$ cat config.mk
export PLATFORM = ihp-sg13g2
export DESIGN_NAME = vga_digit_render
export DESIGN_NICKNAME = d
export VERILOG_FILES = /design/src/rtl/vga_digit_render.sv
export SDC_FILE = /design/constraint.sdc
export NUM_CORES = 1
export LEC_CHECK = 0
export BUFFER_PORTS_ARGS = -buffer_cell sg13g2_buf_2
export CORE_ASPECT_RATIO = 1.4
export CORE_MARGIN = 20
export CORE_UTILIZATION = 45
export DETAILED_ROUTE_END_ITERATION = 7
export GPL_TIMING_DRIVEN = 0
export MAX_ROUTING_LAYER = Metal4
export PLACE_DENSITY = 0.83
export SYNTH_ARGS = -nofsm -noshare
export SYNTH_HDL_FRONTEND = slang
export SYNTH_SLANG_ARGS = --single-unit
$ cat constraint.sdc
create_clock -name clk -period 2.5 [get_ports clk]
set_input_delay 0.5 -clock clk [delete_from_list [all_inputs] [get_ports clk]]
set_output_delay 0.5 -clock clk [all_outputs]
set_load 0.05 [all_outputs]
$ cat src/rtl/vga_digit_render.sv
// rtl/vga_digit_render.sv - two-stage glyph sampling and colour output for four digit slots
module vga_digit_render #(
   parameter int          X_L          = 256,
   parameter int          X_R          = 320,
   parameter int          Y_T          = 160,
   parameter int          Y_B          = 256,
   parameter int          SCALE_SH     = 1,
   parameter logic [11:0] FG_OP        = 12'hFFF,
   parameter logic [11:0] FG_RES       = 12'h0F0,
   parameter int          BLINK_FRAMES = 30
) (
   input  logic        clk,
   input  logic        rst,
   input  logic [9:0]  h_cnt,
   input  logic [9:0]  v_cnt,
   input  logic        video_on,
   input  logic        hsync_in,
   input  logic        vsync_in,
   input  logic        show_op,
   input  logic        show_res,
   input  logic        blink_en,
   output logic [3:0]  addr_fir,
   output logic [3:0]  addr_sec,
   output logic [3:0]  addr_disp_u,
   output logic [3:0]  addr_disp_d,
   input  logic [15:0] Char_fir,
   input  logic [15:0] Char_sec,
   input  logic [15:0] Char_disp_u,
   input  logic [15:0] Char_disp_d,
   output logic [3:0]  vga_r,
   output logic [3:0]  vga_g,
   output logic [3:0]  vga_b,
   output logic        hsync,
   output logic        vsync
);

   localparam logic [9:0] SLOT_SZ = 10'(16 << SCALE_SH);
   localparam int         CW      = (BLINK_FRAMES > 1) ? $clog2(BLINK_FRAMES) : 1;
   localparam logic [CW-1:0] CNT_LAST = CW'(BLINK_FRAMES - 1);

   // slot index: 0 = fir, 1 = sec, 2 = disp_d, 3 = disp_u
   logic [3:0][9:0] dx, dy;
   logic [3:0]      hit_c;
   logic [3:0][3:0] col_c, addr_c;

   logic [3:0]      hit_q;
   logic [3:0][3:0] col_q, addr_q;
   logic            von_d1, hs_d1, vs_d1;

   logic [3:0]      pix_bit;
   logic            pix_op, pix_res;
   logic [11:0]     colour_c, colour_q;

   logic [CW-1:0]   frame_cnt;
   logic            blink_phase;
   logic            vs_fall;

   // slot hit test: unsigned wrap makes coordinates left of / above the origin miss
   always_comb begin
      dx[0] = h_cnt - 10'(X_L);
      dy[0] = v_cnt - 10'(Y_T);
      dx[1] = h_cnt - 10'(X_R);
      dy[1] = v_cnt - 10'(Y_T);
      dx[2] = h_cnt - 10'(X_L);
      dy[2] = v_cnt - 10'(Y_B);
      dx[3] = h_cnt - 10'(X_R);
      dy[3] = v_cnt - 10'(Y_B);
      hit_c  = '0;
      col_c  = '0;
      addr_c = '0;
      for (int s = 0; s < 4; s++) begin
         hit_c[s]  = (dx[s] < SLOT_SZ) && (dy[s] < SLOT_SZ);
         col_c[s]  = 4'(dx[s] >> SCALE_SH);
         addr_c[s] = hit_c[s] ? 4'(dy[s] >> SCALE_SH) : 4'd0;
      end
   end

   // stage 1: ROM row addresses plus the per-slot column/hit and sync delay line
   always_ff @(posedge clk or posedge rst) begin
      if (rst) begin
         addr_q <= '0;
         hit_q  <= '0;
         col_q  <= '0;
         von_d1 <= 1'b0;
         hs_d1  <= 1'b1;
         vs_d1  <= 1'b1;
      end else begin
         addr_q <= addr_c;
         hit_q  <= hit_c;
         col_q  <= col_c;
         von_d1 <= video_on;
         hs_d1  <= hsync_in;
         vs_d1  <= vsync_in;
      end
   end

   assign addr_fir    = addr_q[0];
   assign addr_sec    = addr_q[1];
   assign addr_disp_d = addr_q[2];
   assign addr_disp_u = addr_q[3];

   // glyph bit select on the returned ROM rows; operand colour wins any overlap
   always_comb begin
      pix_bit[0] = hit_q[0] & Char_fir[col_q[0]];
      pix_bit[1] = hit_q[1] & Char_sec[col_q[1]];
      pix_bit[2] = hit_q[2] & Char_disp_d[col_q[2]];
      pix_bit[3] = hit_q[3] & Char_disp_u[col_q[3]];
      pix_op     = show_op & (pix_bit[0] | pix_bit[1]);
      pix_res    = show_res & ~(blink_en & blink_phase) & (pix_bit[2] | pix_bit[3]);
      colour_c   = 12'h000;
      if (von_d1) begin
         if (pix_op)
            colour_c = FG_OP;
         else if (pix_res)
            colour_c = FG_RES;
      end
   end

   // stage 2: colour and syncs leave together, two clocks after the raster inputs
   always_ff @(posedge clk or posedge rst) begin
      if (rst) begin
         colour_q <= 12'h000;
         hsync    <= 1'b1;
         vsync    <= 1'b1;
      end else begin
         colour_q <= colour_c;
         hsync    <= hs_d1;
         vsync    <= vs_d1;
      end
   end

   assign {vga_r, vga_g, vga_b} = colour_q;

   assign vs_fall = vs_d1 & ~vsync_in;

   // frame counter toggles the blink phase; disabling blink restarts from the visible phase
   always_ff @(posedge clk or posedge rst) begin
      if (rst) begin
         frame_cnt   <= '0;
         blink_phase <= 1'b0;
      end else if (!blink_en) begin
         frame_cnt   <= '0;
         blink_phase <= 1'b0;
      end else if (vs_fall) begin
         if (frame_cnt == CNT_LAST) begin
            frame_cnt   <= '0;
            blink_phase <= ~blink_phase;
         end else begin
            frame_cnt <= frame_cnt + 1'b1;
         end
      end
   end

endmodule
Yosys cells after proc, flatten, opt, wreduce, memory -nomap -nowiden
Cells that the tools add are included.

Bits of input ports: 92. Register bits after elaboration: 51. RAM bits: 0. Memories kept: 0. Word-level logic and storage cells: 69. Latch bits: 0. Memory bits (read-only): 0. Output and inout bits: 30.

$lt $le $gt $ge: 6. Shift operators: 0. Muxes and demuxes: 21. Bitwise operators: 14. Reduce and logical (&&, ||, !) cells: 5. Multiply operators: 0. Div/mod/pow operators: 0. Equal/unequal tests: 3. Add/subtract/negate cells: 5.

Operators with widths (count): $lt 10x6->1 const B (4); $sub 10x9->10 const B (3); $mux 12 (2); $bmux 1 s4 (4); $mux 4 (4); $mux 5 (3); $lt 4x5->1 const B (2); $sub 10x8->10 const B (1); $and 1x1->1 (9); $mux 8 (1); $mux 1 (7); $add 5x1->5 const B (1); $eq 5x5->1 const B (1); $logic_and 1x1->1 (4); $ne 2x1->1 const B (2); $not 1->1 (3); $or 1x1->1 (2); $reduce_and 2->1 (1).

Logic depth before layout (Yosys ltp)
Gate-level depths: netlist of run 1.

Depth in word-level cells: 8. Mapped depth: 7. Gate-level depth less buffers: 5.

Worst setup path before layout of run 1
Ideal clock, no wire load.

Path type: input port to flip-flop. Start point: input Char_sec[5]. End point: register colour_q[7]. Library setup time: 0.119 ns. Arrival: 1.106 ns. Path slack: 1.274 ns. Data required time: 2.381 ns. Cell stages on the path: 5. Path buffers: 0. Path through: mux4_1 > mux2_1 > a221oi_1 > a21oi_2 > or2_1.

Longest elaborated chain between the ends: 7.

Ends and longest elaborated chain: from (decl) (line 27) `input logic [15:0] Char_sec,`; $bmux 1 s4 (line 105) `pix_bit[1] = hit_q[1] & Char_sec[col_q[1]];`; $mux 1 (implied by the code) (line 105); $and 1x1->1 (line 105); $or 1x1->1 (line 108) `pix_op = show_op & (pix_bit[0] | pix_bit[1]);`; $and 1x1->1 (line 108); $mux 12 (line 112) `if (pix_op)`; $mux 12 (line 111) `if (von_d1) begin`; to (signal assigned) (line 126) `colour_q <= colour_c;`; to (decl) (line 52) `logic [11:0] colour_c, colour_q;`.

No other way between the ends. The select of a mux whose other input is x is not followed. A chain may end at the register's enable or synchronous reset.

Worst setup path in the final report of run 1
Start point: register col_q[8] (netlist name). End point: register colour_q[7].

Longest elaborated chain between the ends: 8. Elaborated cells on any way between the ends: 13. Those cells by class: mux (7); bitwise (6).

Ends and longest elaborated chain: from (decl) (line 47) `logic [3:0][3:0] col_q, addr_q;`; from (signal assigned) (line 90) `col_q <= col_c;`; $bmux 1 s4 (line 106) `pix_bit[2] = hit_q[2] & Char_disp_d[col_q[2]];`; $mux 1 (implied by the code) (line 106); $and 1x1->1 (line 106); $or 1x1->1 (line 109) `pix_res = show_res & ~(blink_en & blink_phase) & (pix_bit[2] | pix_bit[3]);`; $and 1x1->1 (line 109); $mux 8 (line 114) `else if (pix_res)`; $mux 12 * (line 112); $mux 12 * (line 111).

Every way passes the cells marked *; elsewhere a longest branch is shown, timed or not. The select of a mux whose other input is x is not followed.

==> impl_metrics.tcl, run 1 <==
set metrics [dict create \
    clock_skew_ns 0.00170 \
    fmaxAchievable_mhz 586 \
    portBuffers 119 \
    grt_max_degree 9 \
    wirelength_mm 8.74 \
    hold_path.class "register to register" \
    min_to "hsync$_DFF_PP1_" \
    path_max_fanout 8 \
    final_cell_mix "119 x buf_2, 37 x dfrbpq_1, 20 x and2_1, 20 x buf_1, 16 x mux2_1" \
    synth_area_leaders "dfrbpq_1 51%, mux4_1 13%, mux2_1 8.2%, and2_1 5.1%, buf_16 3.8%" \
    synth_compound_area_share_pct 2.55 \
    drt-metal2-wl_mm 5.53 \
    hold_depth 0 \
    rr_startpoint "col_q[8]$_DFF_PP0_" \
    cts_resized 0 \
    gp_congestion 0.774 \
    drtIter0Drc 70 \
    die_area_um2 16700 \
    worstPathCellList "buf_16 > buf_1 > buf_16 > buf_1 > mux4_1 > mux2_1 > a221oi_1 > a21oi_2 > or2_1" \
    max_stage_delay_ns 0.25 \
    ioPinCount 122 \
    grt_pass1_vias 1633 \
    nets 390 \
    grt_pass1_wl_mm 12.6 \
    dp_slack_ns 0.806 \
    clockBufferDepth 2 \
    wl_metal3_mm 3.07 \
    status "finished, final reports clean" \
    path_buf_inv 4 \
    finalMaxSlewViolations 0 \
    tns_ns 0 \
    hold_slack_ns 0.200 \
    crit_family "buffers and inverters" \
    postCtsHoldBufs 0 \
    die_h_um 145 \
    worstSetupPathType "register to register" \
    num_vias 1599 \
    cp-end-kind "register" \
    clk_latency_ns 0.21 \
    synth_top_area_share_pct 51.0 \
    muxShareOfSynthArea_pct 21.0 \
    synth_seq_cells 37 \
    power_leakage_nw 206 \
    r2r_slack_ns 0.79 \
    final_common_cell "buf_2" \
    ant_nets 0 \
    htree_levels 3 \
    dp_hpwl_mm 7.50 \
    timing.final.ws_setup_ns 0.793 \
    synth_comb_area_leader "multiplexers" \
    yosysSeqAreaShare_pct 51.0 \
    drt_drc_violations_left 0 \
    synth.cell_area_um2 3550 \
    drv_cap 0 \
    routed_via_density 5.35 \
    avgSynthCellArea_um2 22.5 \
    slew_headroom_pct 88.1 \
    rows 27 \
    grt.total_usage_pct 10.0 \
    finalSetupViolations 0 \
    cts_setup_buffers 0 \
    ys_warn_count 1 \
    core-area_um2 7640 \
    cp.required_ns 2.60 \
    synth_xor_area_share_pct 2.45 \
    drt_first_pass_iters 4 \
    arrival_ns 1.81 \
    synth_cells 158 \
    irDropWorstVdd_mv 1.93 \
    synth_simple_gate_area_share_pct 15.0 \
    cts_sinks 37 \
    overflow 0 \
    syn_to_final_growth_pct 36.5 \
    wl_metal4_um 135 \
    power_density_nw_per_um2 254 \
    drv_fanout 0 \
    path_clk_slew_ns 0.04 \
    yosys.area.top_type "dfrbpq_1" \
    rr_worst_depth 9 \
    finalHoldViolCount 0 \
    fin_crit_sh_pct 68.3 \
    initial_utilization_pct 46.5 \
    timing.rr.end "colour_q[7]$_DFF_PP0_" \
    antenna_found_initial 0 \
    worst_pin_slew_ns 0.299 \
    clock-root-buffer "buf_4" \
    diodes 0 \
    numCtsBuffers 9 \
    startpoint_type "register" \
    routed.top_layer "Metal4" \
    fp.dieW_um 115 \
    tritoncts "built" \
    rsz0062_at_grt "no" \
    period_minus_slack_ns 1.71 \
    netlist-cell-type-count 29 \
    fin_util_pct 63.5 \
    syn-num-nets 250 \
    tap_cells 0 \
    wl_per_cell_um 29.2 \
    critPathSlowestCell "buf_1" \
    drive_gt1_share_pct 45.2 \
    hold_start "hs_d1$_DFF_PP1_" \
]
synthesized netlist by cell type:
cell	n
mux2_1	16
or2_1	1
a22oi_1	1
nor4_1	3
a21oi_2	1
and2_1	20
buf_4	1
o21ai_1	2
nand2_1	8
xor2_1	3
mux4_1	12
nor2b_1	3
nand4_1	1
a21oi_1	2
nand2b_1	2
a221oi_1	2
or4_1	1
dfrbpq_1	37
buf_8	1
nor3_1	2
nor2b_2	1
inv_1	7
buf_16	3
nor2_1	7
xnor2_1	3
and3_1	4
nand3_1	2
and4_1	2
buf_1	10
worst max-delay path by stage:
stage | to | from | depth (start not counted)
2_1_floorplan | addr_disp_d[0]$_DFF_PP0_ | rst | 1
3_3_place_gp | col_q[8]$_DFF_PP0_ | rst | 2
3_5_place_dp | colour_q[7]$_DFF_PP0_ | col_q[8]$_DFF_PP0_ | 9
4_1_cts | colour_q[7]$_DFF_PP0_ | col_q[8]$_DFF_PP0_ | 9
5_1_grt | colour_q[7]$_DFF_PP0_ | col_q[8]$_DFF_PP0_ | 9
6_report | colour_q[7]$_DFF_PP0_ | col_q[8]$_DFF_PP0_ | 9
through the flow:
| step | power (mW) | std cells | area [µm²] |
|---|---|---|---|
| floorplan | 0.909 | 158 | 3550 |
| global placement | 0.971 | 277 | 4630 |
| detailed placement | 0.979 | 287 | 4710 |
| CTS | 1.24 | 299 | 4850 |
| global route | 1.27 | 299 | 4850 |
| finish | 1.23 | 299 | 4850 |
where the power goes:
group	switching, mW	internal (mW)
Clock	0.126	0.135
Combinational	0.0632	0.0958
Sequential	0.00516	0.805
registers in the layout, indices dropped and copies added (netlist names):
| signal | cells |
|---|---|
| addr_disp_d | 4 |
| addr_disp_u | 4 |
| addr_fir | 4 |
| addr_sec | 4 |
| blink_phase | 1 |
| col_q | 4 |
| colour_q | 2 |
| frame_cnt | 5 |
| hit_q | 4 |
| hs_d1 | 1 |
| hsync | 1 |
| von_d1 | 1 |
| vs_d1 | 1 |
| vsync | 1 |
kinds of logic after synthesis:
group | after synthesis
xor gates and xnor gates | 6
and+or+nand+nor | 57
AOI/OAI and AO/OA | 8
muxes | 28
DFF | 37
buffers and inverters | 22
layer usage:
layer,vias to the layer above,GRT usage [%]
Metal3,20,8.97
Metal5,-,-
Metal1,871,-
Metal2,708,21.3
Metal4,0,0
cell type report:
class | instances | area, µm²
timing repair buffer | 129 | 1150
inverter | 7 | 38.1
clock inverter | 3 | 16.3
multi-input combinational | 99 | 1460
fill | 401 | 2790
clock buffer | 9 | 131
sequential | 37 | 1810
buffer | 15 | 247
Note: power is estimated with default switching activity, not from simulation.
==> inputs of run 2 (changes only) <==
--- a/config.mk
+++ b/config.mk
@@ -8,11 +8,11 @@
 export BUFFER_PORTS_ARGS = -buffer_cell sg13g2_buf_2
 export CORE_ASPECT_RATIO = 1.4
 export CORE_MARGIN = 20
-export CORE_UTILIZATION = 45
+export CORE_UTILIZATION = 42
 export DETAILED_ROUTE_END_ITERATION = 7
 export GPL_TIMING_DRIVEN = 0
 export MAX_ROUTING_LAYER = Metal4
-export PLACE_DENSITY = 0.83
+export PLACE_DENSITY = 0.81
 export SYNTH_ARGS = -nofsm -noshare
 export SYNTH_HDL_FRONTEND = slang
 export SYNTH_SLANG_ARGS = --single-unit
==> constraint.sdc (replaced) <==
create_clock -name clk -period 1.5 [get_ports clk]
set_input_delay 0.3 -clock clk [delete_from_list [all_inputs] [get_ports clk]]
set_output_delay 0.3 -clock clk [all_outputs]
set_load 0.05 [all_outputs]
==> run 2 against run 1 <==
Effect of this change: final cell count is the same; utilization shrank 4.0 points; register-to-register slack lost 0.67 ns; via count grew 0.88%; combinational power grew 69%; wire length grew 1.7%; sequential power grew 67%; first-iteration DRC count shrank 8.6%; maximum frequency grew 24%; global-route usage shrank 0.14 points; non-clock buffer count is the same; critical endpoint unchanged.
==> impl_metrics.tcl, run 2 (synthesis results as in run 1) <==
set metrics [dict create \
    grt.total_usage_pct 9.88 \
    period_minus_slack_ns 1.38 \
    htree_levels 3 \
    worstSetupPathType "register to register" \
    tap_cells 0 \
    path_clk_slew_ns 0.04 \
    finalPower_mw 2.05 \
    wl_per_cell_um 29.7 \
    routed_via_density 5.39 \
    cts_sinks 37 \
    drive_gt1_share_pct 45.8 \
    final_common_cell "buf_2" \
    critPathSlowestCell "dfrbpq_1" \
    core-area_um2 8180 \
    power_density_nw_per_um2 422 \
    initial_utilization_pct 43.5 \
    hold_path.class "input pin to register" \
    grt_pass1_vias 1695 \
    power_leakage_nw 240 \
    worst_pin_slew_ns 0.231 \
    die_h_um 149 \
    grt_pass1_wl_mm 12.9 \
    postCtsHoldBufs 0 \
    dp_hpwl_mm 7.63 \
    worstPathCellList "buf_16 > buf_4 > buf_16 > buf_4 > mux4_1 > mux2_1 > a221oi_1 > a21oi_2 > or2_1" \
    clock_skew_ns 0.00243 \
    rr_startpoint "col_q[8]$_DFF_PP0_" \
    wl_metal4_um 55 \
    multi_input_area_um2 1460 \
    tns_ns 0 \
    portBuffers 119 \
    overflow 0 \
    syn_to_final_growth_pct 37.0 \
    cp-startpoint "col_q[8]$_DFF_PP0_" \
    fmaxAchievable_mhz 725 \
    drv_cap 0 \
    fin_crit_sh_pct 91.9 \
    path_buf_inv 4 \
    die_area_um2 17500 \
    cts_setup_buffers 0 \
    cp-end-kind "register" \
    clockBufferDepth 2 \
    ioPinCount 122 \
    wirelength_mm 8.89 \
    tritoncts "built" \
    status "finished, final reports clean" \
    drt_first_pass_iters 4 \
    finalHoldViolCount 0 \
    drt_drc_violations_left 0 \
    slew_headroom_pct 90.8 \
    wl_metal3_mm 3.24 \
    antenna_found_initial 0 \
    numCtsBuffers 9 \
    rows 28 \
    hold_slack_ns 0.169 \
    max_stage_delay_ns 0.22 \
    timing.final.ws_setup_ns 0.122 \
    grt_max_degree 9 \
    drtIter0Drc 64 \
    crit_family "buffers and inverters" \
    hold_start "h_cnt[3]" \
    finalMaxSlewViolations 0 \
    largest_reg_flops 5 \
    fp.dieW_um 118 \
    dp_slack_ns -0.204 \
    regArea_um2 1810 \
    final_cell_mix "119 x buf_2, 37 x dfrbpq_1, 20 x and2_1, 18 x buf_1, 16 x mux2_1" \
    finalSetupViolations 0 \
    arrival_ns 1.48 \
    nets 390 \
    path_max_fanout 8 \
    clock-root-buffer "buf_4" \
    clk_latency_ns 0.21 \
    cts_resized 2 \
    num_vias 1613 \
    fillers 444 \
    cp.required_ns 1.60 \
    startpoint_type "register" \
    drt-metal2-wl_mm 5.59 \
    rsz0062_at_grt "no" \
    diodes 0 \
    ant_nets 0 \
    irDropWorstVdd_mv 6.26 \
    drv_fanout 0 \
    gp_congestion 0.762 \
    largest-register "frame_cnt" \
]
==> run 2: area by class of cell <==
class                           instances  share of cell area (%)
Clock inverter                          3                   0.335
Clock buffer                            9                    2.68
Buffer                                 15                    5.07
Timing Repair Buffer                  129                    24.0
Multi-Input combinational cell         99                    29.9
Sequential cell                        37                    37.2
Inverter                                7                   0.783
==> run 2: path summary, 6_finish.rpt <==
kind	to	cells after the start	slack, ns
max	colour_q[7]$_DFF_PP0_	9	0.12
min	col_q[10]$_DFF_PP0_	1	0.17
max reg2reg	colour_q[7]$_DFF_PP0_	9	0.12
min reg2reg	hsync$_DFF_PP1_	0	0.20
max in group asynchronous	addr_fir[1]$_DFF_PP0_	6	0.35
min in group asynchronous	vsync$_DFF_PP1_	3	0.41
==> run 2: through the flow <==
| step | std cells | utilization [%] | area [µm²] |
|---|---|---|---|
| after global placement | 277 | 56.7 | 4630 |
| after detailed placement | 287 | 57.5 | 4710 |
| final | 299 | 59.5 | 4870 |
| after global routing | 299 | 59.5 | 4870 |
| after floorplan | 158 | - | 3550 |
| after CTS | 299 | 59.4 | 4860 |
==> run 2: metal layers <==
metal	up-vias	GRT usage, %	share of wire [%]
Metal3	16	9.06	36
Metal5	-	-	0
Metal4	0	0	0.62
Metal1	870	-	-
Metal2	727	20.9	63
==> run 2: power breakdown <==
| part | switching, mW | total (mW) | internal, mW |
|---|---|---|---|
| Combinational | 0.108 | 0.268 | 0.161 |
| Clock | 0.209 | 0.434 | 0.225 |
| Sequential | 0.00894 | 1.35 | 1.34 |
